--- src/rtl/mem_stage_pkg.sv ---
// Shared types and constants for the memory stage of the encryption pipeline.
package mem_stage_pkg;

  localparam int MEMO_LINES = 64;
  localparam int REGI_SIZE  = 16;
  localparam int VECT_SIZE  = 8;
  localparam int ELEM_SIZE  = 8;

  localparam int INT_BEATS = REGI_SIZE / ELEM_SIZE;
  localparam int VEC_BEATS = VECT_SIZE;
  localparam int ADDR_W    = $clog2(MEMO_LINES);
  localparam int CNT_W     = $clog2(VECT_SIZE + 1);
  localparam int IDX_W     = $clog2(VECT_SIZE);

  typedef enum logic [1:0] {
    IDLE = 2'd0,
    XFER = 2'd1,
    DONE = 2'd2
  } stage_state_e;

  // Number of element beats an access needs for the given operand kind.
  function automatic logic [CNT_W-1:0] beatCount(input logic vecSel);
    return vecSel ? CNT_W'(VEC_BEATS) : CNT_W'(INT_BEATS);
  endfunction

endpackage

--- src/rtl/mem_stage_data_mem.sv ---
// Private single-port data memory: MEMO_LINES x ELEM_SIZE, synchronous read.
// The array itself has no reset; only the read register is cleared.
module data_mem
  import mem_stage_pkg::*;
(
  input  logic                 clk_i,
  input  logic                 rst_i,
  input  logic                 we_i,
  input  logic [ADDR_W-1:0]    addr_i,
  input  logic [ELEM_SIZE-1:0] wdata_i,
  output logic [ELEM_SIZE-1:0] rdata_o
);

  logic [ELEM_SIZE-1:0] memArray_r [MEMO_LINES];

  // Array write port.
  always_ff @(posedge clk_i) begin
    if (we_i) begin
      memArray_r[addr_i] <= wdata_i;
    end
  end

  // Registered read port, data available the cycle after the address.
  always_ff @(posedge clk_i or negedge rst_i) begin
    if (!rst_i) begin
      rdata_o <= {ELEM_SIZE{1'b0}};
    end else begin
      rdata_o <= memArray_r[addr_i];
    end
  end

endmodule

--- src/rtl/mem_stage.sv ---
// Memory stage: scalar/vector loads and stores as beat-sequenced transfers
// against a private data memory, results registered to writeback.
// Optional feature macro: MEMSTAGE_BOUNDS_CHECK_EN (out-of-range elements are
// dropped/zeroed and flagged on mem_fault_o instead of wrapping).
module mem_stage
  import mem_stage_pkg::*;
(
  input  logic                           clk_i,
  input  logic                           rst_i,
  input  logic [REGI_SIZE-1:0]           ialu_res_i,
  input  logic [ELEM_SIZE*VECT_SIZE-1:0] valu_res_i,
  input  logic [REGI_SIZE-1:0]           iswa_res_i,
  input  logic [ELEM_SIZE*VECT_SIZE-1:0] vswa_res_i,
  input  logic                           enableMem_i,
  input  logic                           enableReg_i,
  input  logic                           enableJump_i,
  input  logic                           flagMemRead_i,
  input  logic                           flagMemWrite_i,
  input  logic                           vec_sel_i,
  input  logic                           swap_sel_i,
  output logic                           stall_o,
  output logic [REGI_SIZE-1:0]           int_wb_o,
  output logic [ELEM_SIZE*VECT_SIZE-1:0] vec_wb_o,
  output logic                           enableReg_o,
  output logic                           enableJump_o,
  output logic                           vec_sel_o,
  output logic                           mem_fault_o
);

  localparam int INT_IDX_W = (INT_BEATS > 1) ? $clog2(INT_BEATS) : 1;

  stage_state_e                         state_r;
  stage_state_e                         nextState_s;
  logic [CNT_W-1:0]                     beatCnt_r;
  logic [VECT_SIZE-1:0][ELEM_SIZE-1:0]  asm_r;
  logic [VECT_SIZE-1:0][ELEM_SIZE-1:0]  loadVec_s;
  logic [VECT_SIZE-1:0][ELEM_SIZE-1:0]  vswaElems_s;
  logic [INT_BEATS-1:0][ELEM_SIZE-1:0]  iswaElems_s;
  logic [REGI_SIZE-1:0]                 intLoad_s;
  logic [CNT_W-1:0]                     nBeats_s;
  logic [CNT_W-1:0]                     lastBeat_s;
  logic [ADDR_W-1:0]                    base_s;
  logic [ADDR_W-1:0]                    memAddr_s;
  logic [IDX_W-1:0]                     elemIdx_s;
  logic [IDX_W-1:0]                     capIdx_s;
  logic [ELEM_SIZE-1:0]                 storeElem_s;
  logic [ELEM_SIZE-1:0]                 rdData_s;
  logic [ELEM_SIZE-1:0]                 capWord_s;
  logic memReq_s, isWrite_s, isRead_s, issue_s, stall_s, complete_s, memWe_s, oob_s;

  assign memReq_s    = enableMem_i & (flagMemRead_i | flagMemWrite_i);
  assign isWrite_s   = memReq_s & flagMemWrite_i;
  assign isRead_s    = memReq_s & ~flagMemWrite_i;
  assign nBeats_s    = beatCount(vec_sel_i);
  assign lastBeat_s  = nBeats_s - CNT_W'(1);
  assign base_s      = ialu_res_i[ADDR_W-1:0];
  assign elemIdx_s   = IDX_W'(beatCnt_r);
  assign capIdx_s    = IDX_W'(beatCnt_r - CNT_W'(1));
  assign vswaElems_s = vswa_res_i;
  assign iswaElems_s = iswa_res_i;
  assign storeElem_s = vec_sel_i ? vswaElems_s[elemIdx_s]
                                 : iswaElems_s[INT_IDX_W'(beatCnt_r)];

`ifdef MEMSTAGE_BOUNDS_CHECK_EN
  localparam int SUM_W = ADDR_W + 1;
  logic [SUM_W-1:0] addrSum_s;
  logic [SUM_W-1:0] lastSum_s;
  logic             rdOob_r;
  logic             opOob_s;
  assign addrSum_s = {1'b0, base_s} + SUM_W'(beatCnt_r);
  assign lastSum_s = {1'b0, base_s} + SUM_W'(lastBeat_s);
  assign memAddr_s = addrSum_s[ADDR_W-1:0];
  assign oob_s     = addrSum_s[ADDR_W];
  assign opOob_s   = memReq_s & lastSum_s[ADDR_W];
  assign capWord_s = rdOob_r ? {ELEM_SIZE{1'b0}} : rdData_s;
`else
  assign memAddr_s   = base_s + ADDR_W'(beatCnt_r);
  assign oob_s       = 1'b0;
  assign capWord_s   = rdData_s;
  assign mem_fault_o = 1'b0;
`endif

  assign memWe_s   = issue_s & isWrite_s & ~oob_s;
  assign stall_o   = rst_i & stall_s;
  assign intLoad_s = loadVec_s[INT_BEATS-1:0];

  // Merge the word returning this cycle into the assembled load data.
  always_comb begin
    loadVec_s           = asm_r;
    loadVec_s[capIdx_s] = capWord_s;
  end

  // Beat sequencing: decide stall, completion and next state.
  always_comb begin
    nextState_s = state_r;
    issue_s     = 1'b0;
    stall_s     = 1'b0;
    complete_s  = 1'b0;
    case (state_r)
      IDLE: begin
        if (memReq_s) begin
          issue_s = 1'b1;
          if (isRead_s || (nBeats_s > CNT_W'(1))) begin
            stall_s     = 1'b1;
            nextState_s = XFER;
          end else begin
            complete_s  = 1'b1;
            nextState_s = IDLE;
          end
        end else begin
          complete_s  = 1'b1;
          nextState_s = IDLE;
        end
      end
      XFER: begin
        issue_s = 1'b1;
        if (isWrite_s) begin
          if (beatCnt_r == lastBeat_s) begin
            complete_s  = 1'b1;
            nextState_s = IDLE;
          end else begin
            stall_s = 1'b1;
          end
        end else begin
          stall_s = 1'b1;
          if (beatCnt_r == lastBeat_s) begin
            nextState_s = DONE;
          end else begin
            nextState_s = XFER;
          end
        end
      end
      DONE: begin
        complete_s  = 1'b1;
        nextState_s = IDLE;
      end
      default: begin
        nextState_s = IDLE;
      end
    endcase
  end

  // FSM state, beat counter, load assembly and registered writeback outputs.
  always_ff @(posedge clk_i or negedge rst_i) begin
    if (!rst_i) begin
      state_r      <= IDLE;
      beatCnt_r    <= {CNT_W{1'b0}};
      asm_r        <= {(VECT_SIZE*ELEM_SIZE){1'b0}};
      int_wb_o     <= {REGI_SIZE{1'b0}};
      vec_wb_o     <= {(VECT_SIZE*ELEM_SIZE){1'b0}};
      enableReg_o  <= 1'b0;
      enableJump_o <= 1'b0;
      vec_sel_o    <= 1'b0;
`ifdef MEMSTAGE_BOUNDS_CHECK_EN
      rdOob_r      <= 1'b0;
      mem_fault_o  <= 1'b0;
`endif
    end else begin
      state_r <= nextState_s;
`ifdef MEMSTAGE_BOUNDS_CHECK_EN
      rdOob_r <= oob_s;
`endif
      if ((state_r != IDLE) && isRead_s) begin
        asm_r <= loadVec_s;
      end
      if (complete_s) begin
        beatCnt_r    <= {CNT_W{1'b0}};
        int_wb_o     <= (isRead_s && !vec_sel_i) ? intLoad_s
                        : (swap_sel_i ? iswa_res_i : ialu_res_i);
        vec_wb_o     <= (isRead_s && vec_sel_i) ? loadVec_s
                        : (swap_sel_i ? vswa_res_i : valu_res_i);
        enableReg_o  <= enableReg_i;
        enableJump_o <= enableJump_i;
        vec_sel_o    <= vec_sel_i;
`ifdef MEMSTAGE_BOUNDS_CHECK_EN
        mem_fault_o  <= mem_fault_o | opOob_s;
`endif
      end else begin
        beatCnt_r    <= beatCnt_r + CNT_W'(1);
        enableReg_o  <= 1'b0;
        enableJump_o <= 1'b0;
      end
    end
  end

  data_mem uMem (
    .clk_i   (clk_i),
    .rst_i   (rst_i),
    .we_i    (memWe_s),
    .addr_i  (memAddr_s),
    .wdata_i (storeElem_s),
    .rdata_o (rdData_s)
  );

endmodule

--- config.mk ---
export PLATFORM = asap7
export DESIGN_NAME = mem_stage
export DESIGN_NICKNAME = d
export VERILOG_FILES = /design/src/rtl/mem_stage_pkg.sv /design/src/rtl/mem_stage_data_mem.sv /design/src/rtl/mem_stage.sv
export SDC_FILE = /design/constraint.sdc
export NUM_CORES = 1
export LEC_CHECK = 0
export BUFFER_PORTS_ARGS = -buffer_cell BUFx2_ASAP7_75t_R
export CAP_MARGIN = 20
export CORE_MARGIN = 1.5
export CORE_UTILIZATION = 60
export CORNER = BC
export CTS_CLUSTER_DIAMETER = 8
export DETAILED_ROUTE_END_ITERATION = 12
export PLACE_DENSITY = 0.81
export SLEW_MARGIN = 15
export SYNTH_ARGS = -nofsm -noshare
export SYNTH_HDL_FRONTEND = slang
export SYNTH_SLANG_ARGS = --single-unit
--- constraint.sdc ---
# times in ps, capacitances in fF
create_clock -name clk_i -period 356 [get_ports clk_i]
set_input_delay 53.4 -clock clk_i [delete_from_list [all_inputs] [get_ports clk_i]]
set_output_delay 53.4 -clock clk_i [all_outputs]
set_load 2 [all_outputs]
======== Yosys cells after proc, flatten, opt, wreduce, memory -nomap -nowiden ========
Memories as Yosys holds them, arrays and structs flattened. A register that Yosys moved wholly into a read port is not among the register bits.
Index checks and enable logic that the tools add are counted.
word-level totals
  register bits after elaboration ......... 153
  latch bits .............................. 0
  memory bits (writable) .................. 512
  memory bits (read-only) ................. 0
  input bits .............................. 169
  output and inout bits ................... 85
  word-level logic and storage cells ...... 81
  memories ................................ 1
memories
  memory           depth  width  rd ports  clocked after memory_dff  wr ports  RTL line                  text
  uMem.memArray_r  64     8      1         1                         1         mem_stage_data_mem.sv:14  logic [ELEM_SIZE-1:0] memArray_r [MEMO_LINES];
operators by class
  add/subtract/negate cells ............... 4
  $mul .................................... 0
  divide/modulo/power cells ............... 0
  magnitude comparators ................... 5
  equal/unequal tests ..................... 4
  shift-type cells ........................ 0
  muxes and demuxes ....................... 36
  bitwise logic cells ..................... 7
  reductions and logical operators ........ 9
operators by type and width
  operator                                              number
  2-to-1 mux 64 bit                                     2
  bitwise mux 64 bit                                    1
  2-to-1 mux 8 bit                                      5
  2-to-1 mux 16 bit                                     2
  binary-select mux 8 bit (select 3 bit)                1
  demux 8 bit (select 3 bit)                            1
  2-to-1 mux 1 bit                                      14
  < comparator 3 x 4 -> 1 bit (second input constant)   2
  2-to-1 mux 2 bit                                      4
  2-to-1 mux 4 bit                                      2
  adder 6 x 4 -> 6 bit                                  1
  bitwise AND 1 bit                                     5
  adder 4 x 1 -> 4 bit (second input constant)          1
  == test 4 bit                                         1
  > comparator 4 x 1 -> 1 bit (second input constant)   1
  logical AND 1 bit                                     4
  one-hot mux 1 bit (2 select lines)                    2
  one-hot mux 2 bit (2 select lines)                    1
  subtractor 4 x 1 -> 4 bit (second input constant)     1
  >= comparator 3 x 1 -> 1 bit (second input constant)  1
  inequality test 3 bit (second input constant)         1
  one-hot mux 1 bit (3 select lines)                    1
  subtractor 3 x 1 -> 3 bit (second input constant)     1
  == test 2 x 1 -> 1 bit (second input constant)        1
  8 further kinds                                       9

======== Depth between registers and ports, before layout ========
Gate-level depths: netlist (run 1).
  depth after elaboration ................. 8
  mapped depth ............................ 16
  gate-level depth less buffers ........... 11

======== Modules after synthesis ========
From an unflattened synthesis (run 1), not the netlist that was laid out.
unflattened totals
  cell total of the unflattened synthesis .. 3676
  area total of the unflattened synthesis .. 496.478 µm²
by module, submodules not included
  module     instances  cells an instance  area each (µm²)  seq. area each (µm²)
  data_mem   1          2429               338.154          152.332
  mem_stage  1          1247               158.324          57.999

======== Least setup slack after synthesis (run 1) ========
No wires, ideal clock.
  path kind ............................... register to register
  start ................................... register beatCnt_r[0]
  end ..................................... memory uMem.memArray_r[29][5]
  setup time .............................. 15.1 ps
  arrival ................................. 328.5 ps
  required time ........................... 340.9 ps
  path slack .............................. 12.5 ps
  stages on the path, launching flop included .. 16
  period minus slack after synthesis ...... 343.5 ps
  path through ............................ DFFASRHQNx1 > BUFx3 > INVx2 > BUFx2 > AND2x2 > FAx1 > OR2x2 > AO221x2 > NAND2x2 > XNOR2x1 > OR3x2 > OR3x1 > BUFx6f > BUFx12f > NAND2x1 > OA21x2
on the way
  word-level cells in the longest chain between the ends .. 3
  elaborated cells between the ends (all ways) .. 6
  those cells by class .................... add/sub: 1; mux: 5
RTL lines
  item                                                                               RTL line                          text
  from (decl)                                                                        mem_stage.sv:34                   logic [CNT_W-1:0] beatCnt_r;
  from (signal assigned)                                                             mem_stage.sv:147                  beatCnt_r <= {CNT_W{1'b0}};
  from (signal assigned)                                                             mem_stage.sv:167                  beatCnt_r <= {CNT_W{1'b0}};
  from (signal assigned)                                                             mem_stage.sv:179                  beatCnt_r <= beatCnt_r + CNT_W'(1);
  binary-select mux 8 bit (select 3 bit) / 2-to-1 mux 8 bit (equally long branches)  mem_stage.sv:61, mem_stage.sv:62
  2-to-1 mux 8 bit, on equally long branches                                         mem_stage.sv:61, mem_stage.sv:62
  2-to-1 mux 8 bit                                                                   mem_stage.sv:61                   assign storeElem_s = vec_sel_i ? vswaElems_s[elemIdx_s]
  to (decl)                                                                          mem_stage_data_mem.sv:14
Several ways; a longest one is shown, not always the timed one. The select of a mux whose other input is x is not followed.

======== Worst setup path after layout (run 1) ========
  start ................................... register beatCnt_r[2]
  end ..................................... output port stall_o
on the way
  word-level cells in the longest chain between the ends .. 5
RTL lines
  item                                RTL line          text
  == test 4 bit                       mem_stage.sv:118  if (beatCnt_r == lastBeat_s) begin
  2-to-1 mux 1 bit                    mem_stage.sv:118
  2-to-1 mux 1 bit                    mem_stage.sv:117  if (isWrite_s) begin
  one-hot mux 1 bit (2 select lines)  mem_stage.sv:99   case (state_r)
  bitwise AND 1 bit                   mem_stage.sv:84   assign stall_o = rst_i & stall_s;
  to (decl)                           mem_stage.sv:21   output logic stall_o,
No other way between the ends.

==> impl_metrics.yaml, run 1 <==
logic_synthesis:
  postSynth.asyncResetShare: 0.239
  syn_inst: 3817
  synth_cell_types: 42
  ys_seq_area_frac: 0.418
  yosys_warnings: 1
  synthSimpleGateAreaFrac: 0.230
  synth_fa_ha_area_frac: 0.000405
  synth_comb_area_leader: "compound AO/OA/AOI/OAI gates"
  netlist_area_um2: 504
  ys.flop_type: "DFFHQNx1"
  synth.avg_cell_area_um2: 0.132
  synth-compound-area-share: 0.277
  synthXorXnorAreaFrac: 0.00423
  synth-seq-cells: 673
timing:
  setup_violations: 0
  worst_slack_ps: 8.99
  worstMarginPinSlew_ps: 173
  period_share: 0.975
  finalCriticalPeriod_ps: 347
  slew_violations: 0
  rsz0062_at_grt: "false"
  setup_tns_ps: 0
  skew_ps: 9.24
  slew_headroom: 0.459
  fmax_mhz: 2880
  final-hold-violation-count: 0
detailed_routing:
  m3_length_um: 5880
  wirelength_um: 12400
  drcViolationCount: 0
  antenna_left: 0
  drt_pass1_iterations: 6
  wl_per_cell_um: 2.82
  via_per_inst: 8.30
  dr_wl_m4_um: 1810
  dr.first_iter.drc_count: 1060
  wl_m2_um: 4320
  num_vias: 36372
critical_path:
  crit_path_top_delay_cell: "DFFASRHQNx1"
  crit_chain: "INVx2 > BUFx3 > AND3x1 > OA211x2 > NOR2x1 > OA21x2 > OA21x2 > BUFx2"
  crit_path_frequent_cell: "OA21x2"
  critPathTopFamily: "flip-flops"
  path_buf_inv: 3
  required_ps: 303
  crit_path_end_kind: "primary output"
  critical-path-max-stage-delay_ps: 64
  arrival_ps: 294
  start_kind: "flop"
  worstSetupPathType: "reg -> out"
  crit_fanout: 18
layout:
  num-nets-final: 4255
  diodes: 0
  layout-drive-gt1-share: 0.365
  fillCellCount: 4214
  syn_to_final_growth_pct: 8.28
clock_network:
  clk_pin_slew_worst_paths_ps: 16
  insertion_delay_ps: 77
  clockBufferDepth: 3
  cts_tree: "built"
  cts_root_buf: "BUFx8"
  post-cts-setup-buffer-count: 0
  cts_buffers: 42
  cts.sinks: 673
  htreeDepth: 2
power:
  ir_drop_uv: 10200
  finalPower_w: 0.0143
  p_int_w: 0.00879
  cellPowerDensity_nw_per_um2: 26300
  p_leak_nw: 345
  p_sw_frac: 0.386
  p_sw_w: 0.00554
  p_seq_frac: 0.334
  p_comb_frac: 0.495
  p_clk_frac: 0.171
placed_design:
  dpl.hpwl_um: 8680
  routabilityCongestion: 0.623
  dp_slack_ps: 6.91
  io_buffer_count: 252
floorplanning:
  pin_count: 254
  fp-row-count: 106
  die_area_um2: 1020
  die_w_um: 32.0
  die_h_um: 32.0
  core_area_um2: 828
  start_util: 0.608
grt:
  grt_pass1_wl_um: 18300
  grt_pass1_vias: 31037
  grt_remaining_overflow: 0
  grt.total_usage: 0.139
  grt_max_degree: 102
run_status:
  status: "finished clean"
job:
  maxCapViolations: 0
min_path:
  min_path_type: "in -> reg"
==> power groups by stage <==
stage	sequential (W)	combinational (W)	clock, W
6_report	0.00479	0.00709	0.00245
5_1_grt	0.00483	0.00729	0.00253
4_1_cts	0.00479	0.00702	0.00245
3_5_place_dp	0.00488	0.00699	0
3_3_place_gp	0.00487	0.00696	0
2_1_floorplan	0.00477	0.00583	0
==> layout make-up <==
type | count | area (µm²) | share of cell area
clock inverter | 25 | 5.73 | 0.0105
inverter | 161 | 7.10 | 0.0130
tie | 162 | 7.09 | 0.0130
tap | 266 | 7.76 | 0.0142
timing repair buffer | 400 | 35.0 | 0.0642
clock buffer | 51 | 14.5 | 0.0267
multi-input combinational | 2645 | 258 | 0.473
sequential | 673 | 210 | 0.386
==> kinds of logic after synthesis <==
family / after synthesis
AND/OR/NAND/NOR: 1284
flip-flops: 673
adder cells (fa/ha/maj): 1
buffers and inverters: 497
AO/OA/AOI/OAI: 1347
other: 2
XOR/XNOR: 13
==> through the flow <==
stage	hold WS [ps]	std cells	util	area [µm²]
3_3_place_gp	37.6	4300	0.633	525
2_1_floorplan	36.5	3977	-	511
6_report	11.9	4383	0.658	545
3_5_place_dp	37.9	4300	0.633	525
4_1_cts	5.81	4383	0.658	545
5_1_grt	7.07	4383	0.658	545
==> path summary, 6_finish.rpt <==
check / startpoint / to / slack [ps] / cells past startpoint
worst min register to register: asm_r[63]$_DFFE_PN0P_ / asm_r[63]$_DFFE_PN0P_ / 38 / 1
worst min-delay path: enableReg_i / enableReg_o$_DFF_PN0_ / 12 / 4
min in group asynchronous: rst_i / vec_wb_o[5]$_DFFE_PN0P_ / 14 / 4
worst max-delay path: beatCnt_r[2]$_DFF_PN0_ / stall_o / 9 / 8
worst max register to register: beatCnt_r[0]$_DFF_PN0_ / uMem.rdata_o[4]$_DFF_PN0_ / 10 / 13
max in group asynchronous: rst_i / vec_wb_o[41]$_DFFE_PN0P_ / 268 / 4
==> layer usage <==
layer / global-route usage / vias up / share of wire
M1: - / 13230 / -
M2: 0.342 / 19795 / 0.35
M3: 0.277 / 3072 / 0.48
M4: 0.0365 / 267 / 0.15
M5: 0.0243 / 8 / 0.027
M6: 0 / 0 / 0.00049
M7: 0 / - / 0
==> tightest hold or removal path, cell delays in order <==
cell    delay, ps
BUFx2          10
BUFx2          12
BUFx2          12
AND2x2         13
==> what timing repair did <==
item | in CTS | in global routing
resized for setup | 0 | 0
hold endpoints to repair | 9 | 0
hold buffers | 7 | 0
==> placed cells by master (no fill, tap or decap), types with 4 or more instances in the layout <==
master	n
OA21x2	337
BUFx2	261
NAND2x1	448
INVx5	4
OAI21x1	14
OAI22x1	58
INVx1	157
BUFx6f	59
BUFx16f	38
OR4x1	22
OR3x1	36
AND2x4	16
OA211x2	146
XNOR2x2	6
AND4x1	33
AOI211x1	21
AO221x1	21
AND2x2	383
TIEHIx1	161
CKINVDCx5p33	4
NAND2x2	33
AOI21x1	52
DFFASRHQNx1	161
OA22x2	60
NOR2x1	237
BUFx3	82
XOR2x2	4
DFFHQNx1	512
AO21x1	623
BUFx8	5
AND3x1	46
OR2x2	27
INVx3	4
INVx2	4
AO21x2	7
==> synthesized netlist by cell type (27+ instances only) <==
master,n,area share
DFFASRHQNx1,161,0.12
DFFHQNx1,512,0.30
NOR2x1,238,0.041
AOI21x1,52,0.012
INVx1,158,0.014
AND2x2,383,0.067
OA22x2,60,0.017
NAND2x1,448,0.078
OR3x1,36,0.0063
AO21x1,624,0.11
AND3x1,46,0.0080
OAI22x1,58,0.017
OA21x2,337,0.068
AND4x1,33,0.0067
BUFx3,85,0.015
NAND2x2,33,0.0096
OA211x2,146,0.034
OR2x2,27,0.0047
BUFx2,219,0.032
==> registers in the layout (all words and copies together), names as in the netlist <==
signal	count
uMem.rdata_o	8
vec_wb_o	64
asm_r	64
enableReg_o	1
uMem.memArray_r	512
vec_sel_o	1
state_r	2
enableJump_o	1
int_wb_o	16
beatCnt_r	4
Note: power is estimated with default switching activity, not from simulation.
==> run 2, diff against run 1 <==
--- a/config.mk
+++ b/config.mk
@@ -7,12 +7,15 @@
 export LEC_CHECK = 0
 export BUFFER_PORTS_ARGS = -buffer_cell BUFx2_ASAP7_75t_R
 export CAP_MARGIN = 20
+export CELL_PAD_IN_SITES_DETAIL_PLACEMENT = 0
+export CELL_PAD_IN_SITES_GLOBAL_PLACEMENT = 1
 export CORE_MARGIN = 1.5
-export CORE_UTILIZATION = 60
+export CORE_UTILIZATION = 49
 export CORNER = BC
 export CTS_CLUSTER_DIAMETER = 8
 export DETAILED_ROUTE_END_ITERATION = 12
-export PLACE_DENSITY = 0.81
+export HOLD_SLACK_MARGIN = 3.0
+export PLACE_DENSITY_LB_ADDON = 0.1
 export SLEW_MARGIN = 15
 export SYNTH_ARGS = -nofsm -noshare
 export SYNTH_HDL_FRONTEND = slang
==> constraint.sdc (replaced) <==
# times in ps, capacitances in fF
create_clock -name clk_i -period 356 [get_ports clk_i]
set_input_delay 53.4 -clock clk_i [delete_from_list [all_inputs] [get_ports clk_i]]
set_output_delay 53.4 -clock clk_i [all_outputs]
set_load 0.5 [all_outputs]
==> impl_metrics.yaml, run 2 (synthesis results as in run 1) <==
timing:
  setup_violations: 0
  slew_violations: 0
  worst_slack_ps: 0.520
  setup_tns_ps: 0
  slew_headroom: 0.208
  rsz0062_at_grt: "false"
  final-hold-violation-count: 0
  worstMarginPinSlew_ps: 253
  skew_ps: 10.0
  fmax_mhz: 2810
  finalCriticalPeriod_ps: 355
  period_share: 0.999
power:
  p_clk_frac: 0.181
  p_comb_frac: 0.488
  p_sw_frac: 0.380
  ir_drop_uv: 9940
  p_leak_nw: 349
  finalPower_w: 0.0144
  cellPowerDensity_nw_per_um2: 26200
  p_int_w: 0.00895
  p_sw_w: 0.00549
  p_seq_frac: 0.331
job:
  maxCapViolations: 0
placed_design:
  place_area_um2: 528
  routabilityCongestion: 0.579
  dpl.hpwl_um: 9230
  io_buffer_count: 252
  dp_slack_ps: 10.4
layout:
  layout-drive-gt1-share: 0.371
  syn_to_final_growth_pct: 9.28
  largest_reg_flops: 512
  utilization: 0.540
  multi_input_area_um2: 258
  reg_top3: "uMem.memArray_r: 512 flops, asm_r: 64 flops, vec_wb_o: 64 flops"
  regMostFlops: "uMem.memArray_r"
  layout_common_cells: "AO21x1, DFFHQNx1, NAND2x1"
  final_common_cell: "AO21x1"
  seq_area_um2: 210
  num-nets-final: 4275
  design_area_um2: 550
  diodes: 0
  fillCellCount: 5519
clock_network:
  clk_pin_slew_worst_paths_ps: 14
  cts.sinks: 673
  insertion_delay_ps: 81
  clockBufferDepth: 3
  htreeDepth: 2
  cts_tree: "built"
  cts_buffers: 45
  cts_root_buf: "BUFx8"
grt:
  grt.total_usage: 0.124
  grt_remaining_overflow: 0
  grt_max_degree: 94
  grt_pass1_vias: 30359
  grt_pass1_wl_um: 19000
detailed_routing:
  antenna_left: 0
  wl_per_cell_um: 2.96
  dr.first_iter.drc_count: 821
  num_vias: 35466
  drt_pass1_iterations: 4
  drcViolationCount: 0
  via_per_inst: 7.99
  wirelength_um: 13100
floorplanning:
  die_area_um2: 1230
  die_h_um: 35.1
  core_area_um2: 1020
  pin_count: 254
  start_util: 0.494
  die_w_um: 35.1
  fp-row-count: 118
critical_path:
  arrival_ps: 422
  crit_path_end_kind: "flop"
  crit_fanout: 93
  start_kind: "flop"
  required_ps: 423
  worstSetupPathType: "reg -> reg"
  r2r.worst_path.cells: 8
run_status:
  status: "finished clean"
min_path:
  min_path_type: "in -> async"
-- run 2: critical path, stage by stage, from the launching register on --
cell,delay [ps]
DFFASRHQNx1,46
BUFx3,20
BUFx6f,24
OA211x2,59
OR3x1,23
AND3x1,18
NOR2x2,15
BUFx6f,25
OA21x2,28
-- run 2: worst paths after layout --
check	startpoint	end	slack [ps]
max	beatCnt_r[0]$_DFF_PN0_	uMem.memArray_r[57][3]$_DFFE_PP_	0.5
min	rst_i	vec_wb_o[20]$_DFFE_PN0P_	12
max in group asynchronous	rst_i	int_wb_o[6]$_DFFE_PN0P_	254
max reg2reg	beatCnt_r[0]$_DFF_PN0_	uMem.memArray_r[57][3]$_DFFE_PP_	0.5
min reg2reg	asm_r[63]$_DFFE_PN0P_	asm_r[63]$_DFFE_PN0P_	39
min in group clk_i	valu_res_i[26]	vec_wb_o[26]$_DFFE_PN0P_	13
-- run 2: area by class of cell --
type,count,share of cell area
inverter,161,0.0129
multi-input combinational,2645,0.469
clock buffer,57,0.0296
tie,162,0.0129
sequential,673,0.382
clock inverter,27,0.0108
timing repair buffer,417,0.0668
tap,296,0.0157
-- run 2: stage by stage --
| step | hold WS [ps] | instances |
|---|---|---|
| 2_1_floorplan | 36.5 | 3977 |
| 4_1_cts | 5.06 | 4437 |
| 3_3_place_gp | 38.0 | 4345 |
| 3_5_place_dp | 38.1 | 4345 |
| 5_1_grt | 6.45 | 4438 |
| 6_report | 12.3 | 4438 |
-- run 2: per-layer routing --
layer / routed length, µm / global-route usage / part of all wire
M6: 0 / 0 / 0
M2: 5590 / 0.318 / 0.42
M5: 297 / 0.0206 / 0.023
M7: 0 / 0 / 0
M3: 6070 / 0.239 / 0.46
M4: 1190 / 0.0271 / 0.091
-- run 2: repair_timing --
item | in CTS | in global routing
setup buffers | 0 | 1
hold endpoints to repair | 50 | 0
endpoints found under the setup margin | 0 | 1
gates resized for setup | 0 | 1
hold buffers | 8 | 0
-- run 2: power by group through the flow --
stage	Sequential (W)	Clock, W	Combinational, W
after floorplan	0.00477	0	0.00573
after global placement	0.00488	0	0.00700
after detailed placement	0.00488	0	0.00700
after CTS	0.00479	0.00263	0.00703
after global routing	0.00482	0.00272	0.00732
final	0.00478	0.00261	0.00705
==> run 3, diff against run 2 <==
--- a/config.mk
+++ b/config.mk
@@ -16,6 +16,7 @@
 export DETAILED_ROUTE_END_ITERATION = 12
 export HOLD_SLACK_MARGIN = 3.0
 export PLACE_DENSITY_LB_ADDON = 0.1
+export RECOVER_POWER = 100
 export SLEW_MARGIN = 15
 export SYNTH_ARGS = -nofsm -noshare
 export SYNTH_HDL_FRONTEND = slang
==> impl_metrics.yaml, run 3 (synthesis results as in run 1) <==
timing:
  rsz0062_at_grt: "false"
  slew_violations: 0
  worstMarginPinSlew_ps: 316
  finalCriticalPeriod_ps: 365
  worst_slack_ps: -9.14
  skew_ps: 9.08
  hold_ws_ps: 13.4
  period_share: 1.03
  slew_headroom: 0.0124
  fmax_mhz: 2740
  setup_violations: 71
  final-hold-violation-count: 0
critical_path:
  critPathTopFamily: "compound AO/OA/AOI/OAI gates"
  critical-path-max-stage-delay_ps: 57
  crit_path_end_kind: "flop"
  crit_path_top_delay_cell: "OA211x2"
  crit_fanout: 93
  arrival_ps: 431
  path_buf_inv: 3
  required_ps: 422
  worstSetupPathType: "reg -> reg"
  crit_chain: "BUFx2 > BUFx6f > OA211x2 > OR3x1 > AND3x1 > NOR2x2 > BUFx3 > OA21x2"
  start_kind: "flop"
layout:
  num-nets-final: 4275
  design_area_um2: 548
  layout-drive-gt1-share: 0.368
  final_common_cell: "AO21x1"
  largest_reg_flops: 512
  reg_top3: "uMem.memArray_r: 512 flops, asm_r: 64 flops, vec_wb_o: 64 flops"
  regMostFlops: "uMem.memArray_r"
  layout_common_cells: "AO21x1, DFFHQNx1, NAND2x1"
  utilization: 0.537
  syn_to_final_growth_pct: 8.83
  diodes: 0
power:
  finalPower_w: 0.0144
  p_sw_frac: 0.381
  p_int_w: 0.00891
  p_leak_nw: 346
  cellPowerDensity_nw_per_um2: 26200
  p_sw_w: 0.00547
  ir_drop_uv: 9430
  p_clk_frac: 0.182
  p_comb_frac: 0.486
  p_seq_frac: 0.333
clock_network:
  cts_buffers: 45
  cts.sinks: 673
  insertion_delay_ps: 80
  clk_pin_slew_worst_paths_ps: 14
  cts_root_buf: "BUFx8"
  cts_tree: "built"
  htreeDepth: 2
  clockBufferDepth: 3
grt:
  grt_max_degree: 94
  grt_pass1_wl_um: 19000
  grt_pass1_vias: 30359
  grt.busiest_layer: "M2"
  grt.total_usage: 0.124
  grt_remaining_overflow: 0
  grt.m2_usage: 0.318
  use_m3: 0.239
  use_m4: 0.0271
detailed_routing:
  wirelength_um: 13200
  antenna_left: 0
  num_vias: 35663
  via_per_inst: 8.04
  drt_pass1_iterations: 4
  dr.first_iter.drc_count: 867
  drcViolationCount: 0
  wl_per_cell_um: 2.97
floorplanning:
  core_area_um2: 1020
  pin_count: 254
  fp-row-count: 118
  start_util: 0.494
  die_w_um: 35.1
  die_h_um: 35.1
  die_area_um2: 1230
placed_design:
  io_buffer_count: 252
  routabilityCongestion: 0.579
  dpl.hpwl_um: 9230
  place_area_um2: 528
  dp_slack_ps: 10.4
job:
  maxCapViolations: 0
min_path:
  min_path_type: "in -> reg"
run_status:
  violations: "setup timing"
  status: "finished with violations"
run 3: cell count changes in the layout (fill, tap and decap cells not counted), moves of 2 or more:
cell | before | now
AND2x2 | 383 | 394
AND2x4 | 16 | 5
BUFx2 | 261 | 299
BUFx3 | 93 | 63
BUFx6f | 63 | 55
NAND2x1 | 448 | 456
NAND2x2 | 33 | 25
NOR2x1 | 229 | 231
NOR2x2 | 9 | 7
run 3: final timing paths:
check	startpoint	to	slack, ps	cells after the start
worst max-delay path	beatCnt_r[0]$_DFF_PN0_	uMem.memArray_r[58][5]$_DFFE_PP_	-9	8
worst min-delay path	valu_res_i[26]	vec_wb_o[26]$_DFFE_PN0P_	13	5
worst max register to register	beatCnt_r[0]$_DFF_PN0_	uMem.memArray_r[58][5]$_DFFE_PP_	-9	8
worst min register to register	asm_r[63]$_DFFE_PN0P_	asm_r[63]$_DFFE_PN0P_	39	1
max in group asynchronous	rst_i	uMem.rdata_o[2]$_DFF_PN0_	213	4
min in group asynchronous	rst_i	vec_wb_o[52]$_DFFE_PN0P_	30	4
run 3: timing repair:
action	CTS	global route
setup buffers	0	1
hold buffers	8	0
hold endpoints to repair	50	0
gates resized for setup	0	1
setup endpoints to repair	0	1
run 3: through the flow:
step / std cells / TNS (ps)
after floorplan: 3977 / 0
final: 4438 / -247
after global routing: 4438 / 0
after CTS: 4437 / 0
after global placement: 4345 / 0
after detailed placement: 4345 / 0
run 3: per-layer routing:
metal	vias to the layer above	wire (µm)
M7	-	0
M6	0	0
M5	0	298
M4	204	1160
M3	1873	6100
M2	20312	5610
M1	13274	-
run 3: final cells by class:
type                            instances  area (µm²)
Fill cell                            5550         472
Timing Repair Buffer                  417        35.7
Tap cell                              296        8.63
Sequential cell                       673         210
Clock buffer                           57        16.3
Multi-Input combinational cell       2645         257
Clock inverter                         27        5.93
Inverter                              161        7.10
Tie cell                              162        7.09
run 3: power by group through the flow:
stage	logic (W)	registers (W)	clock network, W
finish	0.00698	0.00478	0.00261
global route	0.00725	0.00482	0.00272
CTS	0.00703	0.00479	0.00263
detailed placement	0.00700	0.00488	0
global placement	0.00700	0.00488	0
floorplan	0.00573	0.00477	0
run 3: worst register-to-register path, stage delays in order (launching register included):
cell	delay, ps
DFFASRHQNx1	46
BUFx2	22
BUFx6f	28
OA211x2	113
OR3x1	24
AND3x1	19
NOR2x2	13
BUFx3	27
OA21x2	61
